**src/rtl/muldiv_pkg.sv**
```systemverilog
// Shared encodings for the iterative multiply/divide unit: operation codes and FSM states.
package muldiv_pkg;

   localparam logic [1:0] OP_MULT  = 2'b00;
   localparam logic [1:0] OP_MULTU = 2'b01;
   localparam logic [1:0] OP_DIV   = 2'b10;
   localparam logic [1:0] OP_DIVU  = 2'b11;

   typedef enum logic [1:0] {
      ST_IDLE = 2'd0,
      ST_CALC = 2'd1,
      ST_FIX  = 2'd2,
      ST_DONE = 2'd3
   } state_t;

   function automatic logic op_is_signed(input logic [1:0] op);
      return (op == OP_MULT) || (op == OP_DIV);
   endfunction

   function automatic logic op_is_div(input logic [1:0] op);
      return (op == OP_DIV) || (op == OP_DIVU);
   endfunction

endpackage

```
**src/rtl/mdu_signfix.sv**
```systemverilog
// Conditional two's-complement negate; used both for operand magnitude and result sign fixup.
module mdu_signfix #(
   parameter int WIDTH = 32
) (
   input  logic             neg,
   input  logic [WIDTH-1:0] din,
   output logic [WIDTH-1:0] dout
);

   assign dout = neg ? (~din + WIDTH'(1)) : din;

endmodule

```
**src/rtl/muldiv_unit.sv**
```systemverilog
// Radix-2 iterative MULT/MULTU/DIV/DIVU with HI/LO registers.
// One step per cycle on magnitudes; done WIDTH+1 edges after the start edge.
module muldiv_unit
   import muldiv_pkg::*;
#(
   parameter int WIDTH = 32
) (
   input  logic             clk,
   input  logic             reset,
   input  logic             start,
   input  logic [1:0]       op,
   input  logic [WIDTH-1:0] a,
   input  logic [WIDTH-1:0] b,
   input  logic             hi_we,
   input  logic             lo_we,
   input  logic [WIDTH-1:0] wdata,
   output logic             busy,
   output logic             done,
   output logic             dz,
   output logic [WIDTH-1:0] hi,
   output logic [WIDTH-1:0] lo
);

   localparam int CW = (WIDTH > 1) ? $clog2(WIDTH) : 1;

   state_t             state;
   logic [CW-1:0]      cnt;
   logic [WIDTH-1:0]   acc_hi;
   logic [WIDTH-1:0]   acc_lo;
   logic [WIDTH-1:0]   opnd;
   logic               is_div;
   logic               neg_q;
   logic               neg_r;
   logic               dz_r;

   logic               a_neg;
   logic               b_neg;
   logic [WIDTH-1:0]   a_abs;
   logic [WIDTH-1:0]   b_abs;
   logic               div_by_zero;

   logic [WIDTH:0]     mul_sum;
   logic [WIDTH:0]     div_shift;
   logic [WIDTH:0]     div_diff;
   logic               div_ge;

   logic [2*WIDTH-1:0] prod_fix;
   logic [WIDTH-1:0]   quo_fix;
   logic [WIDTH-1:0]   rem_fix;

   assign a_neg       = op_is_signed(op) & a[WIDTH-1];
   assign b_neg       = op_is_signed(op) & b[WIDTH-1];
   assign div_by_zero = op_is_div(op) && (b == '0);

   mdu_signfix #(.WIDTH(WIDTH)) u_abs_a (.neg(a_neg), .din(a), .dout(a_abs));
   mdu_signfix #(.WIDTH(WIDTH)) u_abs_b (.neg(b_neg), .din(b), .dout(b_abs));

   mdu_signfix #(.WIDTH(2*WIDTH)) u_fix_prod (
      .neg  (neg_q),
      .din  ({acc_hi, acc_lo}),
      .dout (prod_fix)
   );
   mdu_signfix #(.WIDTH(WIDTH)) u_fix_quo (.neg(neg_q), .din(acc_lo), .dout(quo_fix));
   mdu_signfix #(.WIDTH(WIDTH)) u_fix_rem (.neg(neg_r), .din(acc_hi), .dout(rem_fix));

   // Multiply: acc_lo holds the remaining multiplier bits, product shifts in from the top.
   always_comb begin
      mul_sum = {1'b0, acc_hi};
      if (acc_lo[0]) begin
         mul_sum = {1'b0, acc_hi} + {1'b0, opnd};
      end
   end

   // Divide: partial remainder stays below the divisor, so the top diff bit is an exact borrow.
   assign div_shift = {acc_hi, acc_lo[WIDTH-1]};
   assign div_diff  = div_shift - {1'b0, opnd};
   assign div_ge    = ~div_diff[WIDTH];

   always_ff @(posedge clk or negedge reset) begin
      if (!reset) begin
         state  <= ST_IDLE;
         cnt    <= '0;
         acc_hi <= '0;
         acc_lo <= '0;
         opnd   <= '0;
         is_div <= 1'b0;
         neg_q  <= 1'b0;
         neg_r  <= 1'b0;
         dz_r   <= 1'b0;
         hi     <= '0;
         lo     <= '0;
      end else begin
         dz_r <= 1'b0;
         case (state)
            ST_IDLE, ST_DONE: begin
               if (hi_we) hi <= wdata;
               if (lo_we) lo <= wdata;
               if (start) begin
                  if (div_by_zero) begin
                     state <= ST_DONE;
                     dz_r  <= 1'b1;
                  end else begin
                     state  <= ST_CALC;
                     cnt    <= '0;
                     is_div <= op_is_div(op);
                     neg_q  <= a_neg ^ b_neg;
                     neg_r  <= a_neg;
                     acc_hi <= '0;
                     acc_lo <= a_abs;
                     opnd   <= b_abs;
                  end
               end else begin
                  state <= ST_IDLE;
               end
            end
            ST_CALC: begin
               if (is_div) begin
                  acc_hi <= div_ge ? div_diff[WIDTH-1:0] : div_shift[WIDTH-1:0];
                  acc_lo <= {acc_lo[WIDTH-2:0], div_ge};
               end else begin
                  acc_hi <= mul_sum[WIDTH:1];
                  acc_lo <= {mul_sum[0], acc_lo[WIDTH-1:1]};
               end
               cnt <= cnt + 1'b1;
               if (cnt == CW'(WIDTH - 1)) begin
                  state <= ST_FIX;
               end
            end
            ST_FIX: begin
               if (is_div) begin
                  hi <= rem_fix;
                  lo <= quo_fix;
               end else begin
                  hi <= prod_fix[2*WIDTH-1:WIDTH];
                  lo <= prod_fix[WIDTH-1:0];
               end
               cnt   <= '0;
               state <= ST_DONE;
            end
            default: state <= ST_IDLE;
         endcase
      end
   end

   assign busy = (state == ST_CALC) || (state == ST_FIX);
   assign done = (state == ST_DONE);
   assign dz   = dz_r;

endmodule

```
**config.mk**
```make
export PLATFORM = ihp-sg13g2
export DESIGN_NAME = muldiv_unit
export DESIGN_NICKNAME = d
export VERILOG_FILES = /design/src/rtl/muldiv_pkg.sv /design/src/rtl/mdu_signfix.sv /design/src/rtl/muldiv_unit.sv
export SDC_FILE = /design/constraint.sdc
export NUM_CORES = 1
export LEC_CHECK = 0
export ABC_CLOCK_PERIOD_IN_PS = 3000
export BUFFER_PORTS_ARGS = -buffer_cell sg13g2_buf_2
export CORE_MARGIN = 22
export CORE_UTILIZATION = 35
export DETAILED_ROUTE_END_ITERATION = 8
export GPL_TIMING_DRIVEN = 0
export PLACE_DENSITY = 0.48
export RECOVER_POWER = 50
export SLEW_MARGIN = 20
export SYNTH_ARGS = -nofsm -noshare
export SYNTH_HDL_FRONTEND = slang
export SYNTH_HIERARCHICAL = 1
export SYNTH_SLANG_ARGS = --single-unit
```
**constraint.sdc**
```tcl
create_clock -name clk -period 3 [get_ports clk]
set_input_delay 0.6 -clock clk [delete_from_list [all_inputs] [get_ports clk]]
set_output_delay 0.6 -clock clk [all_outputs]
set_load 0.005 [all_outputs]
```
# After elaboration in Yosys (flattened, before gate mapping)
# Cells that the tools add are included.
[totals]
ff_bits = 171
output_inout_bits = 67
input_bits = 103
[classes]
addsub = 8
mux = 31
n_eq_ne = 11
n_bitwise = 10
n_reduce_logical = 15
[ops]
columns = ["op", "n"]
rows = [
  ["$mux 32", 15],
  ["$pmux 32 s2", 4],
  ["$add 32x1->32 const B", 4],
  ["$not 32->32", 4],
  ["$add 64x1->64 const B", 1],
  ["$mux 64", 1],
  ["$not 64->64", 1],
  ["$add 32x32->33", 1],
  ["$mux 33", 1],
  ["$sub 33x32->33", 1],
  ["$logic_not 32->1", 1],
  ["$pmux 5 s3", 1],
  ["$mux 5", 2],
  ["$ne 2x2->1 const B", 5],
  ["$eq 2x2->1 const B", 4],
  ["$mux 2", 3],
  ["$pmux 2 s3", 1],
  ["$reduce_and 2->1", 3],
  ["$reduce_and 3->1", 2],
  ["$add 5x1->5 const B", 1],
  ["$eq 5x5->1 const B", 1],
  ["$logic_not 2->1", 2],
  ["$reduce_bool 2->1", 2],
  ["$logic_or 1x1->1", 3],
  ["7 further kinds", 11],
]

# Longest topological paths before layout
# Gate-level depths: netlist (run 1).
[logic_depth]
depth_word = 7
ltp_mapped = 21

# By module
# Netlist (run 1), hierarchy kept.
[modules_own_cells]
columns = ["module", "cells_per_inst", "instances", "seq_area_each_um2", "area_per_inst_um2"]
rows = [
  ["muldiv_unit", 1706, 1, 8377.1, 23417.4],
  ["mdu_signfix (u_abs_a ...)", 98, 4, 0.0, 1103.2],
  ["mdu_signfix (u_fix_prod)", 228, 1, 0.0, 2534.7],
]

# Least setup slack after synthesis (run 1)
# OpenSTA, ideal clock, no wires.
[synth_path]
path_type = "flip-flop to flip-flop"
startpoint = "register acc_hi[7]"
endpoint = "register acc_hi[30]"
stages_incl_launch_ff = 18
path_slack_ns = 0.656
period_less_slack_ns = 2.344
t_arrival_ns = 2.219
setup_time_ns = 0.126
path_cell_list = "dfrbpq_1 buf_4 buf_8 nand3_1 nand3_1 a221oi_1 nand2b_1 nand4_1 buf_4 a221oi_1 nor3_2 nor4_2 nor3_2 a221oi_1 nor4_2 mux2_1 and4_1 nand3_1"
[synth_between]
elab_chain_cells = 4
[synth_lines]
columns = ["element", "line_no", "text"]
rows = [
  ["start, declared", "muldiv_unit.sv:28", "logic [WIDTH-1:0] acc_hi;"],
  ["start signal, assigned", "muldiv_unit.sv:118", "acc_hi <= div_ge ? div_diff[WIDTH-1:0] : div_shift[WIDTH-1:0];"],
  ["start signal, assigned", "muldiv_unit.sv:121", "acc_hi <= mul_sum[WIDTH:1];"],
  ["$sub 33x32->33 or $add 32x32->33 (tied branches)", "muldiv_unit.sv:76, muldiv_unit.sv:70", ""],
  ["$mux 32 or $mux 33 (tied branches)", "muldiv_unit.sv:118, muldiv_unit.sv:69", ""],
  ["$mux 32 *", "muldiv_unit.sv:117", "if (is_div) begin"],
  ["$pmux 32 s2 *", "muldiv_unit.sv:94", "case (state)"],
]
# Every way passes the cells marked *; elsewhere a longest branch is shown, timed or not.
# A chain may end at the register's enable or synchronous reset.

# Final worst setup path (run 1)
[layout_path]
startpoint = "register acc_hi[10]"
endpoint = "register acc_hi[6]"
[layout_between]
elab_chain_cells = 4
[layout_lines]
columns = ["element", "line_no", "text"]
rows = [
  ["$sub 33x32->33", "muldiv_unit.sv:76", "assign div_diff = div_shift - {1'b0, opnd};"],
  ["$mux 32", "muldiv_unit.sv:118", ""],
  ["$mux 32", "muldiv_unit.sv:117", ""],
  ["$pmux 32 s2", "muldiv_unit.sv:94", ""],
]
# Every way passes these cells.

==> out/results.txt, run 1 <==
Core ar.: 85600 µm²
Die W: 339 µm
CTS tree: built
Post-route design area: 35900 µm²
Crit. Startpoint: acc_hi[10]$_DFFE_PN0P_
Most frequent CP cell: o21ai_1
Arrival time at the worst endpoint: 3.01 ns
Least-Margin Pin Slew: 0.467 ns
Pins Over Slew Limit: 0
Final Setup Violations: 0
DRT Metal2 WL: 47800 µm
Setup Skew: 0.0299 ns
FF-to-FF Start: acc_hi[10]$_DFFE_PN0P_
Leak pwr: 3280 nW
Slowest Stage Delay on Critical Path: 0.25 ns
Overflow after GRT: 0
Hold crit path type: flop to flop
Final #Nets: 2874
Failing checks: max-fanout violations
Total power draw: 20.7 mW
P_sw: 8.49 mW
Synth Cell Area: 30400 µm²
Final core utilization: 42.0%
I/O Pins: 170
Max-slew headroom: 81.4%
Combinational fraction of design power: 57.7%
Metal3 routed WL: 41000 µm
Mapped Nets: 2429
Tapcells: 0
Max-fanout violation count: 1
Max clock buf depth: 3
Remaining DRCs: 0
CP Capture Type: flop
IO buf count: 169
Initial antenna violation count: 0
Reg clk slew, reported paths: 0.03 ns
Die area: 115000 µm²
Largest net degree at the start of global routing: 17
Cell Int Power: 12.2 mW
CTS buffer count: 49
Post-Route WL: 94200 µm
Cells after synthesis: 2326
Worst path cell trace: buf_2, nand2b_2, o21ai_1, nand2_1, a221oi_1, nand4_1, buf_2, nand3b_1, buf_4, a21oi_2, buf_1, o21ai_1, and4_2, mux2_2, buf_8, buf_8, nor2_2, buf_1, nor3_1, xnor2_1, o21ai_1
Global Route Usage Sum: 10.5%
HP Start: cnt[2]$_DFFE_PN0P_
Max Freq: 0.352 GHz
First-pass DRT Iterations: 5
Fin. Hold Viols: 0
Clk sink count: 171
Crit path max-delay cell type: dfrbpq_1
Antenna fix cells: 0
Detailed-route vias per instance: 6.55
Maximum VDD drop: 24.5 mV
Placer Congestion: 0.540
Yosys warns: 8
Via count: 18200
Num rows: 77
#FFs+latches synth: 171
Number of global-route vias before repair: 18000
Outcome: finished with violations
Fin crit period: 2.84 ns
Period utilization: 94.6%
WS Path Type: flop to flop
Root buffer cell: buf_16
Commonest cells after routing, fill and taps aside: buf_1, o21ai_1, nand2_1, xnor2_1, dfrbpq_1
Starting DRT DRC Count: 1118
DR WL Metal4: 5360 µm
Placed Area: 33400 µm²
Initial cell density of the core: 35.5%
CP Max Fanout: 8
Switching Share: 41.1%
Avg Synthesized Cell Area: 13.1 µm²
First-pass GRT wire length: 137000 µm
WP data required: 3.17 ns
Number of routed nets with antenna violations: 0
Ys flop type: dfrbpq_1
Die Ht: 339 µm
Clock latency on the worst-skew pair: 0.32 ns
Wire per inst: 33.9 µm
Number of max-cap violations: 0
Detail Placement HPWL: 79100 µm
Share of cells above drive strength 1: 10.5%
Sequential fraction of the synthesis area: 27.6%
Power per cell area: 575 nW/µm²
H-tree Lvls: 5
Unique masters post-synth: 38
Register share of total power: 26.2%
Worst setup SP type: flop
Most common cell after layout, fill and taps aside: buf_1
Clock Power Share: 16.2%
Area growth syn-to-layout: 18.4%
state kept, by name (all words and copies together) (netlist names):
name and flops:
state 2, dz 1, hi 32, neg_r 1, acc_lo 32, acc_hi 32, opnd 32, is_div 1
lo 32, cnt 5, neg_q 1
kinds of logic after synthesis:
kind of cell              synth area share [%]
AOI/OAI and AO/OA                         18.3
buffers and inverters                     7.50
muxes                                     5.08
and+or+nand+nor                           27.6
DFF                                       27.6
xor gates and xnor gates                  13.9
critical path, delay by kind of cell (launching register included):
kind | cells | cell delay (ns)
buf+inv | 7 | 0.83
simple gates | 7 | 0.76
compound gates | 5 | 0.55
flops | 1 | 0.25
mux | 1 | 0.21
xor+xnor | 1 | 0.12
layer usage:
metal | GRT usage (%) | part of all wire (%) | vias to the layer above
Metal4 | 0.595 | 5.7 | 4
Metal3 | 16.5 | 44 | 591
Metal2 | 26.0 | 51 | 8634
Metal5 | 0 | 0.012 | -
Metal1 | - | - | 8967
stage by stage:
step	setup slack [ns]	hold WS, ns	TNS, ns	std cells
6_report	0.162	0.296	0	2780
4_1_cts	0.0187	0.301	0	2766
5_1_grt	-0.0180	0.312	-0.0511	2780
3_3_place_gp	-0.373	0.289	-29.98	2495
2_1_floorplan	0.656	0.272	0	2326
3_5_place_dp	-0.764	0.294	-29.02	2699
cell usage after synthesis, drive strengths merged, types with 48 or more instances:
cell,number,area [µm²]
or2,75,680
inv,48,263
o21ai,391,3550
nand2b,106,962
nand3,89,807
xnor2,272,3950
a21oi,119,1090
mux2,85,1540
nor2,135,983
buf,218,2010
nand2,291,2110
dfrbpq,171,8380
layout make-up:
cell class / count / area (µm²)
timing repair buffer: 395 / 3210
clock inverter: 11 / 59.9
sequential: 171 / 8400
clock buffer: 49 / 2220
multi-input combinational: 1889 / 19800
buffer: 217 / 2020
fill: 5556 / 49700
inverter: 48 / 267
what timing repair did:
action                     CTS  global route
pin swaps                    5            18
hold buffers                 0             0
setup buffers                8            15
setup endpoints to repair   61            59
resized for setup           28            24
power by group through the flow:
| stage | clock [mW] | sequential, mW | combinational, mW |
|---|---|---|---|
| 2_1_floorplan | 0 | 5.30 | 7.79 |
| 3_3_place_gp | 0 | 5.67 | 10.6 |
| 3_5_place_dp | 0 | 5.43 | 11.6 |
| 4_1_cts | 3.36 | 5.44 | 11.8 |
| 5_1_grt | 3.47 | 5.52 | 13.1 |
| 6_report | 3.34 | 5.41 | 11.9 |
path summary, 6_finish.rpt:
path	end	slack (ns)	cells after the start
setup / recovery	acc_hi[6]$_DFFE_PN0P_	0.16	21
hold / removal	cnt[2]$_DFFE_PN0P_	0.30	1
setup reg to reg	acc_hi[6]$_DFFE_PN0P_	0.16	21
hold reg to reg	cnt[2]$_DFFE_PN0P_	0.30	1
max in group asynchronous	acc_lo[31]$_DFFE_PN0P_	1.05	6
min in group asynchronous	acc_hi[31]$_DFFE_PN0P_	0.95	3
Power figures use the tool's default switching activity.
==> run 2, diff against run 1 <==
--- a/config.mk
+++ b/config.mk
@@ -7,11 +7,12 @@
 export LEC_CHECK = 0
 export ABC_CLOCK_PERIOD_IN_PS = 3000
 export BUFFER_PORTS_ARGS = -buffer_cell sg13g2_buf_2
+export CORE_ASPECT_RATIO = 0.8
 export CORE_MARGIN = 22
 export CORE_UTILIZATION = 35
 export DETAILED_ROUTE_END_ITERATION = 8
 export GPL_TIMING_DRIVEN = 0
-export PLACE_DENSITY = 0.48
+export PLACE_DENSITY = 0.57
 export RECOVER_POWER = 50
 export SLEW_MARGIN = 20
 export SYNTH_ARGS = -nofsm -noshare
==> out/results.txt, run 2 (synthesis gave the netlist of run 1 again) <==
Initial cell density of the core: 35.4% (-0.048 points)
Largest net degree at the start of global routing: 17 (unchanged)
P_sw: 8.45 mW (-0.43%)
Final #Nets: 2908 (+1.2%)
Area growth syn-to-layout: 19.7%
Die area: 115000 µm² (+0.14%)
CTS buffer count: 49 (unchanged)
Number of routed nets with antenna violations: 0 (unchanged)
Die Ht: 307 µm (-9.2%)
Share of cells above drive strength 1: 10.8% (+0.30 points)
Place WS: -0.805 ns (-0.0405 ns)
Root buffer cell: buf_16
Clock Power Share: 16.1% (about the same)
Outcome: finished with violations
Commonest cells after routing, fill and taps aside: buf_1, o21ai_1, nand2_1, xnor2_1, dfrbpq_1
Worst path cell trace: buf_8, buf_1, inv_1, a22oi_1, nand2_1, a221oi_1, nand4_1, buf_2, nand3b_1, buf_4, a21oi_2, o21ai_1, and4_1, buf_8, mux2_1, buf_8, buf_16, nor2_2, buf_8, buf_16, nor2_1, xnor2_1, o21ai_1
WS Path Type: flop to flop
Final Setup Violations: 0 (unchanged)
Wire per inst: 32.9 µm (-3.0%)
Overflow after GRT: 0 (unchanged)
Gr busiest metal: Metal2
Total power draw: 20.9 mW (+1.1%)
Most common cell after layout, fill and taps aside: buf_1
Placer Congestion: 0.513 (-5.0%)
Max Freq: 0.334 GHz (-5.1%)
Max-fanout violation count: 1 (unchanged)
Power per cell area: 575 nW/µm² (about the same)
Setup TNS: 0 ns (unchanged)
Num rows: 69 (-10%)
GR Layer Usage Metal3: 16.8% (+0.36 points)
Post-Route WL: 92500 µm (-1.8%)
Failing checks: max-fanout violations
Reg clk slew, reported paths: 0.02 ns (about the same)
Crit. Startpoint: opnd[11]$_DFFE_PN0P_
I/O Pins: 170 (unchanged)
CP Capture Type: flop
Fin crit period: 2.99 ns (+0.152 ns)
Detail Placement HPWL: 75600 µm (-4.4%)
RSZ-0062 raised after global routing: true
FF-to-FF Start: opnd[11]$_DFFE_PN0P_
Worst setup SP type: flop
Antenna fix cells: 0 (unchanged)
Leak pwr: 3260 nW (-0.48%)
Core ar.: 85800 µm² (+0.14%)
First-pass GRT wire length: 135000 µm (-1.7%)
Metal4 Use GR: 0.829% (+0.23 points)
Max-slew headroom: 78.8% (-2.6 points)
Pins Over Slew Limit: 0 (unchanged)
Post-route design area: 36300 µm² (+1.1%)
Maximum VDD drop: 22.2 mV (-9.4%)
Arrival time at the worst endpoint: 3.13 ns (+0.12 ns)
First-pass DRT Iterations: 5 (unchanged)
PnR worst setup slack: 0.0101 ns (-0.152 ns)
Setup Skew: 0.0396 ns (+0.00961 ns)
Final-layout fill cell count: 5540 (-0.29%)
IO buf count: 169 (unchanged)
Clock latency on the worst-skew pair: 0.32 ns (about the same)
Placed Area: 33400 µm² (about the same)
Detailed-route vias per instance: 6.52 (-0.44%)
Global Route Usage Sum: 10.3% (-0.23 points)
CTS tree: built
Combinational fraction of design power: 58.2% (+0.5 points)
Switching Share: 40.5% (-0.61 points)
Tapcells: 0 (unchanged)
Period utilization: 99.7% (+5.1 points)
Die W: 373 µm (+10%)
Crit path max-delay cell type: a221oi_1
Most frequent CP cell: buf_8
CP Max Fanout: 8 (unchanged)
Cell Int Power: 12.4 mW (+2.1%)
Metal2 Use GR: 24.3% (-1.7 points)
Max clock buf depth: 3 (unchanged)
Register share of total power: 25.7% (-0.5 points)
Remaining DRCs: 0 (unchanged)
Number of max-cap violations: 0 (unchanged)
Post-CTS Hold Buffers: 0 (unchanged)
Clk sink count: 171 (unchanged)
Number of global-route vias before repair: 17900 (-0.34%)
Initial antenna violation count: 0 (unchanged)
Least-Margin Pin Slew: 0.532 ns (+0.0648 ns)
Fin. Hold Viols: 0 (unchanged)
HP Start: cnt[2]$_DFFE_PN0P_
H-tree Lvls: 5 (unchanged)
Starting DRT DRC Count: 1267 (+13%)
Via count: 18300 (+0.77%)
Slowest Stage Delay on Critical Path: 0.24 ns (about the same)
WP data required: 3.14 ns (-0.03 ns)
Hold crit path type: flop to flop
## run 2: cell count changes in the layout (fill, tap and decap cells not counted), moves of 2 or more
cell / before / now
a21oi_2: 2 / 4
buf_16: 51 / 54
nor2b_1: 26 / 24
nor2b_2: 1 / 3
nor3_2: 9 / 12
a21oi_1: 117 / 115
buf_2: 139 / 146
nor3_1: 31 / 28
buf_1: 428 / 452
## run 2: per-layer routing
layer	vias up	wire, µm
Metal1	9041	-
Metal2	8575	45200
Metal3	708	41700
Metal4	13	5480
Metal5	-	73
## run 2: final cells by class
class	instances	area [µm²]	share of cell area [%]
inverter	48	265	0.729
buffer	218	2080	5.73
clock inverter	11	59.9	0.165
timing repair buffer	428	3530	9.71
multi-input combinational	1889	19800	54.4
clock buffer	49	2220	6.12
sequential	171	8400	23.1
## run 2: metrics by stage
| step | util (%) | std cells | hold WS, ns |
|---|---|---|---|
| floorplan | - | 2326 | 0.272 |
| global placement | 37.2 | 2495 | 0.289 |
| detailed placement | 38.9 | 2696 | 0.302 |
| CTS | 42.0 | 2790 | 0.305 |
| global route | 42.4 | 2814 | 0.318 |
| finish | 42.4 | 2814 | 0.306 |
## run 2: power groups by stage
stage | Sequential, mW | Clock [mW] | Combinational [mW]
2_1_floorplan | 5.30 | 0 | 7.79
3_3_place_gp | 5.65 | 0 | 10.4
3_5_place_dp | 5.43 | 0 | 11.3
4_1_cts | 5.41 | 3.37 | 11.6
5_1_grt | 5.47 | 3.49 | 13.3
6_report | 5.37 | 3.36 | 12.2
## run 2: what timing repair did
item / CTS / global route
setup buffers: 34 / 30
gates resized for setup: 30 / 43
pin swaps: 13 / 34
endpoints found under the setup margin: 51 / 36
hold endpoints to repair: 0 / 0
## run 2: path summary, 6_finish.rpt
kind | to | slack (ns) | cells past startpoint
max reg2reg | acc_hi[24]$_DFFE_PN0P_ | 0.01 | 23
min reg2reg | cnt[2]$_DFFE_PN0P_ | 0.31 | 1
min | cnt[2]$_DFFE_PN0P_ | 0.31 | 1
max | acc_hi[24]$_DFFE_PN0P_ | 0.01 | 23
min in group asynchronous | lo[18]$_DFFE_PN0P_ | 0.91 | 3
max in group asynchronous | hi[25]$_DFFE_PN0P_ | 0.82 | 7
## run 2: critical path, delay by kind of cell (launching register included)
family / cells / cell delay [ns]
AND/OR/NAND/NOR: 6 / 0.63
multiplexers: 1 / 0.18
AO/OA/AOI/OAI: 5 / 0.67
XOR/XNOR: 1 / 0.10
buffers and inverters: 10 / 1.09
flip-flops: 1 / 0.18
==> run 3, diff against run 2 <==
--- a/config.mk
+++ b/config.mk
@@ -5,6 +5,7 @@
 export SDC_FILE = /design/constraint.sdc
 export NUM_CORES = 1
 export LEC_CHECK = 0
+export ABC_AREA = 1
 export ABC_CLOCK_PERIOD_IN_PS = 3000
 export BUFFER_PORTS_ARGS = -buffer_cell sg13g2_buf_2
 export CORE_ASPECT_RATIO = 0.8
==> out/results.txt, run 3 <==
Outcome: finished with violations
Failing checks: max-fanout violations, negative setup slack
Least-Margin Pin Slew: 0.348 ns (-0.184 ns)
Buffer and inverter count on the worst path: 32 (+22)
Fin crit period: 3.73 ns (+0.740 ns)
Commonest cells after routing, fill and taps aside: buf_1, nand2_1, inv_1, o21ai_1, a21oi_1
Final Setup Violations: 48 (+48)
Final-layout fill cell count: 5581 (+0.74%)
Post-Route WL: 91900 µm (-0.58%)
H-tree Lvls: 5 (unchanged)
Worst Hold Depth: 2 (+1)
Placer Congestion: 0.522 (+1.8%)
Place WS: -1.20 ns (-0.396 ns)
FF-to-FF Start: acc_hi[0]$_DFFE_PN0P_
Post-CTS Hold Buffers: 0 (unchanged)
Starting DRT DRC Count: 1311 (+3.5%)
Synth top area cells: dfrbpq_1, nand2_1, xnor2_1
Number of max-cap violations: 0 (unchanged)
Share of cells above drive strength 1: 11.7% (+0.86 points)
#FFs+latches synth: 171 (unchanged)
First-pass GRT wire length: 133000 µm (-1.1%)
CP Capture Type: flop
Yosys top cell by area: dfrbpq_1
Post-synth top area share: 27.7% (+0.14 points)
Area growth syn-to-layout: 21.2%
Largest net degree at the start of global routing: 17 (unchanged)
Crit path max-delay cell type: dfrbpq_2
Cells after synthesis: 2571 (+11%)
Reg clk slew, reported paths: 0.02 ns (about the same)
Remaining DRCs: 0 (unchanged)
Number of global-route vias before repair: 18300 (+2.2%)
Post-synthesis compound-gate area fraction: 15.8% (-2.5 points)
Number of routed nets with antenna violations: 0 (unchanged)
Fin. Hold Viols: 0 (unchanged)
Synth top cells by count: nand2_1, inv_1, o21ai_1, a21oi_1, xnor2_1
Unique masters post-synth: 37 (-2.6%)
Synth Cell Area: 30200 µm² (-0.50%)
Maximum VDD drop: 10.6 mV (-52%)
I/O Pins: 170 (unchanged)
Leak pwr: 3240 nW (-0.85%)
PnR worst setup slack: -0.730 ns (-0.740 ns)
Power per cell area: 552 nW/µm² (-4.0%)
Clk sink count: 171 (unchanged)
CP Max Fanout: 4 (-4)
Max Freq: 0.268 GHz (-20%)
Initial antenna violation count: 0 (unchanged)
Mapped Nets: 2674 (+10%)
Sequential fraction of the synthesis area: 27.7% (+0.14 points)
Final #Nets: 3188 (+9.6%)
Delay-heaviest family, CP: buffers and inverters
HP Start: cnt[4]$_DFFE_PN0P_
Most frequent CP cell: buf_1
Detail Placement HPWL: 75500 µm (about the same)
Detailed-route vias per instance: 6.14 (-5.8%)
XOR/XNOR share of the synthesized area: 9.66% (-4.2 points)
Mux cell area share after synthesis: 4.14% (-0.94 points)
CTS buffer count: 49 (unchanged)
Count leader, synth: nand2_1
Max clock buf depth: 3 (unchanged)
Worst setup SP type: flop
Period utilization: 124% (+25 points)
Via count: 19000 (+3.6%)
Wire per inst: 29.7 µm (-9.6%)
Reg-to-Reg End: acc_hi[10]$_DFFE_PN0P_
Hold EP: cnt[4]$_DFFE_PN0P_
Slowest Stage Delay on Critical Path: 0.20 ns (-0.04 ns)
Global Route Usage Sum: 10.1% (-0.16 points)
Tapcells: 0 (unchanged)
IO buf count: 169 (unchanged)
First-pass DRT Iterations: 5 (unchanged)
Hold crit path type: flop to flop
WS Path Type: flop to flop
WP data required: 3.15 ns (about the same)
Antenna fix cells: 0 (unchanged)
Final core utilization: 42.8% (+0.39 points)
RSZ-0062 raised after global routing: true
Num rows: 69 (unchanged)
Die W: 373 µm (-0.22%)
Clock latency on the worst-skew pair: 0.31 ns (about the same)
Die area: 114000 µm² (-0.43%)
Path depth of the worst reg2reg path: 48 (+110%)
Die Ht: 307 µm (-0.21%)
Max-fanout violation count: 1 (unchanged)
Avg Synthesized Cell Area: 11.8 µm² (-10%)
Yosys warns: 8 (unchanged)
Root buffer cell: buf_16
Ys flop type: dfrbpq_1
Pins Over Slew Limit: 0 (unchanged)
Flop2flop setup slack: -0.73 ns (-0.74 ns)
Overflow after GRT: 0 (unchanged)
Largest family of logic cells by synthesized area: simple AND/OR/NAND/NOR gates
Setup Skew: 0.0218 ns (-0.0177 ns)
Core ar.: 85600 µm² (-0.15%)
Most common cell after layout, fill and taps aside: buf_1
Initial cell density of the core: 35.3% (-0.12 points)
Post-synthesis simple-gate area fraction: 31.8% (+4.1 points)
Max-slew headroom: 86.1% (+7.3 points)
CTS tree: built
Arrival time at the worst endpoint: 3.88 ns (+0.75 ns)
==> run 3: kinds of logic (layout without fill, tap and decap cells) <==
family | count (synthesis) | in the layout
AO/OA/AOI/OAI | 505 | 505
XOR/XNOR | 201 | 201
buffers and inverters | 493 | 1016
flip-flops | 171 | 171
multiplexers | 69 | 69
AND/OR/NAND/NOR | 1132 | 1132
==> run 3: power breakdown <==
group	switching [mW]	total (mW)	internal [mW]
combinational	6.42	11.5	5.05
sequential	0.751	5.42	4.67
clock	0.948	3.33	2.38
total	8.12	20.2	12.1
==> run 3: layer usage <==
metal	share of wire [%]	up-vias	track usage, %	routed length, µm
Metal1	-	9439	-	-
Metal2	48	8818	23.3	43800
Metal3	47	719	17.6	43400
Metal4	5.1	15	0.227	4720
Metal5	0.080	-	0	74
==> run 3: cell type report <==
class | count | area [µm²] | area share, %
Buffer | 166 | 1530 | 4.19
Clock buffer | 49 | 2220 | 6.07
Clock inverter | 11 | 59.9 | 0.164
Inverter | 327 | 1850 | 5.04
Multi-Input combinational cell | 1907 | 18600 | 50.9
Sequential cell | 171 | 8400 | 22.9
Timing Repair Buffer | 463 | 3920 | 10.7
==> run 3: through the flow <==
stage | TNS (ns) | hold WS [ns] | cell area (µm²) | power (mW) | std cells
final | -21.37 | 0.304 | 36600 | 20.2 | 3094
after global routing | -30.24 | 0.318 | 36600 | 21.5 | 3094
after CTS | -20.34 | 0.306 | 35600 | 19.4 | 2981
after detailed placement | -35.76 | 0.299 | 32800 | 15.5 | 2884
after global placement | -37.56 | 0.286 | 31800 | 15.0 | 2740
after floorplan | -0.637 | 0.272 | 30200 | 12.3 | 2571
==> run 3: how the worst max path moves through the flow <==
| stage | startpoint | endpoint | slack [ns] | cells after the start |
|---|---|---|---|---|
| finish | acc_hi[0]$_DFFE_PN0P_ | acc_hi[10]$_DFFE_PN0P_ | -0.73 | 48 |
| global route | acc_hi[0]$_DFFE_PN0P_ | acc_hi[10]$_DFFE_PN0P_ | -0.96 | 48 |
| CTS | acc_hi[0]$_DFFE_PN0P_ | acc_hi[20]$_DFFE_PN0P_ | -0.67 | 51 |
| detailed placement | acc_lo[31]$_DFFE_PN0P_ | acc_hi[23]$_DFFE_PN0P_ | -1.20 | 45 |
| global placement | acc_lo[31]$_DFFE_PN0P_ | acc_hi[23]$_DFFE_PN0P_ | -0.65 | 45 |
| floorplan | acc_hi[0]$_DFFE_PN0P_ | acc_hi[23]$_DFFE_PN0P_ | -0.07 | 46 |
==> run 3: timing repair <==
item / 4_1_cts / 5_1_grt
pin swaps: 12 / 27
resized for setup: 39 / 44
endpoints found under the setup margin: 59 / 66
setup buffers: 37 / 124
==> run 3: worst reg2reg max path, delay by kind of cell, from the launching register on <==
kind	cells	stage delay [ns]
simple gates	12	0.92
buf+inv	32	2.20
compound gates	4	0.27
flops	1	0.20
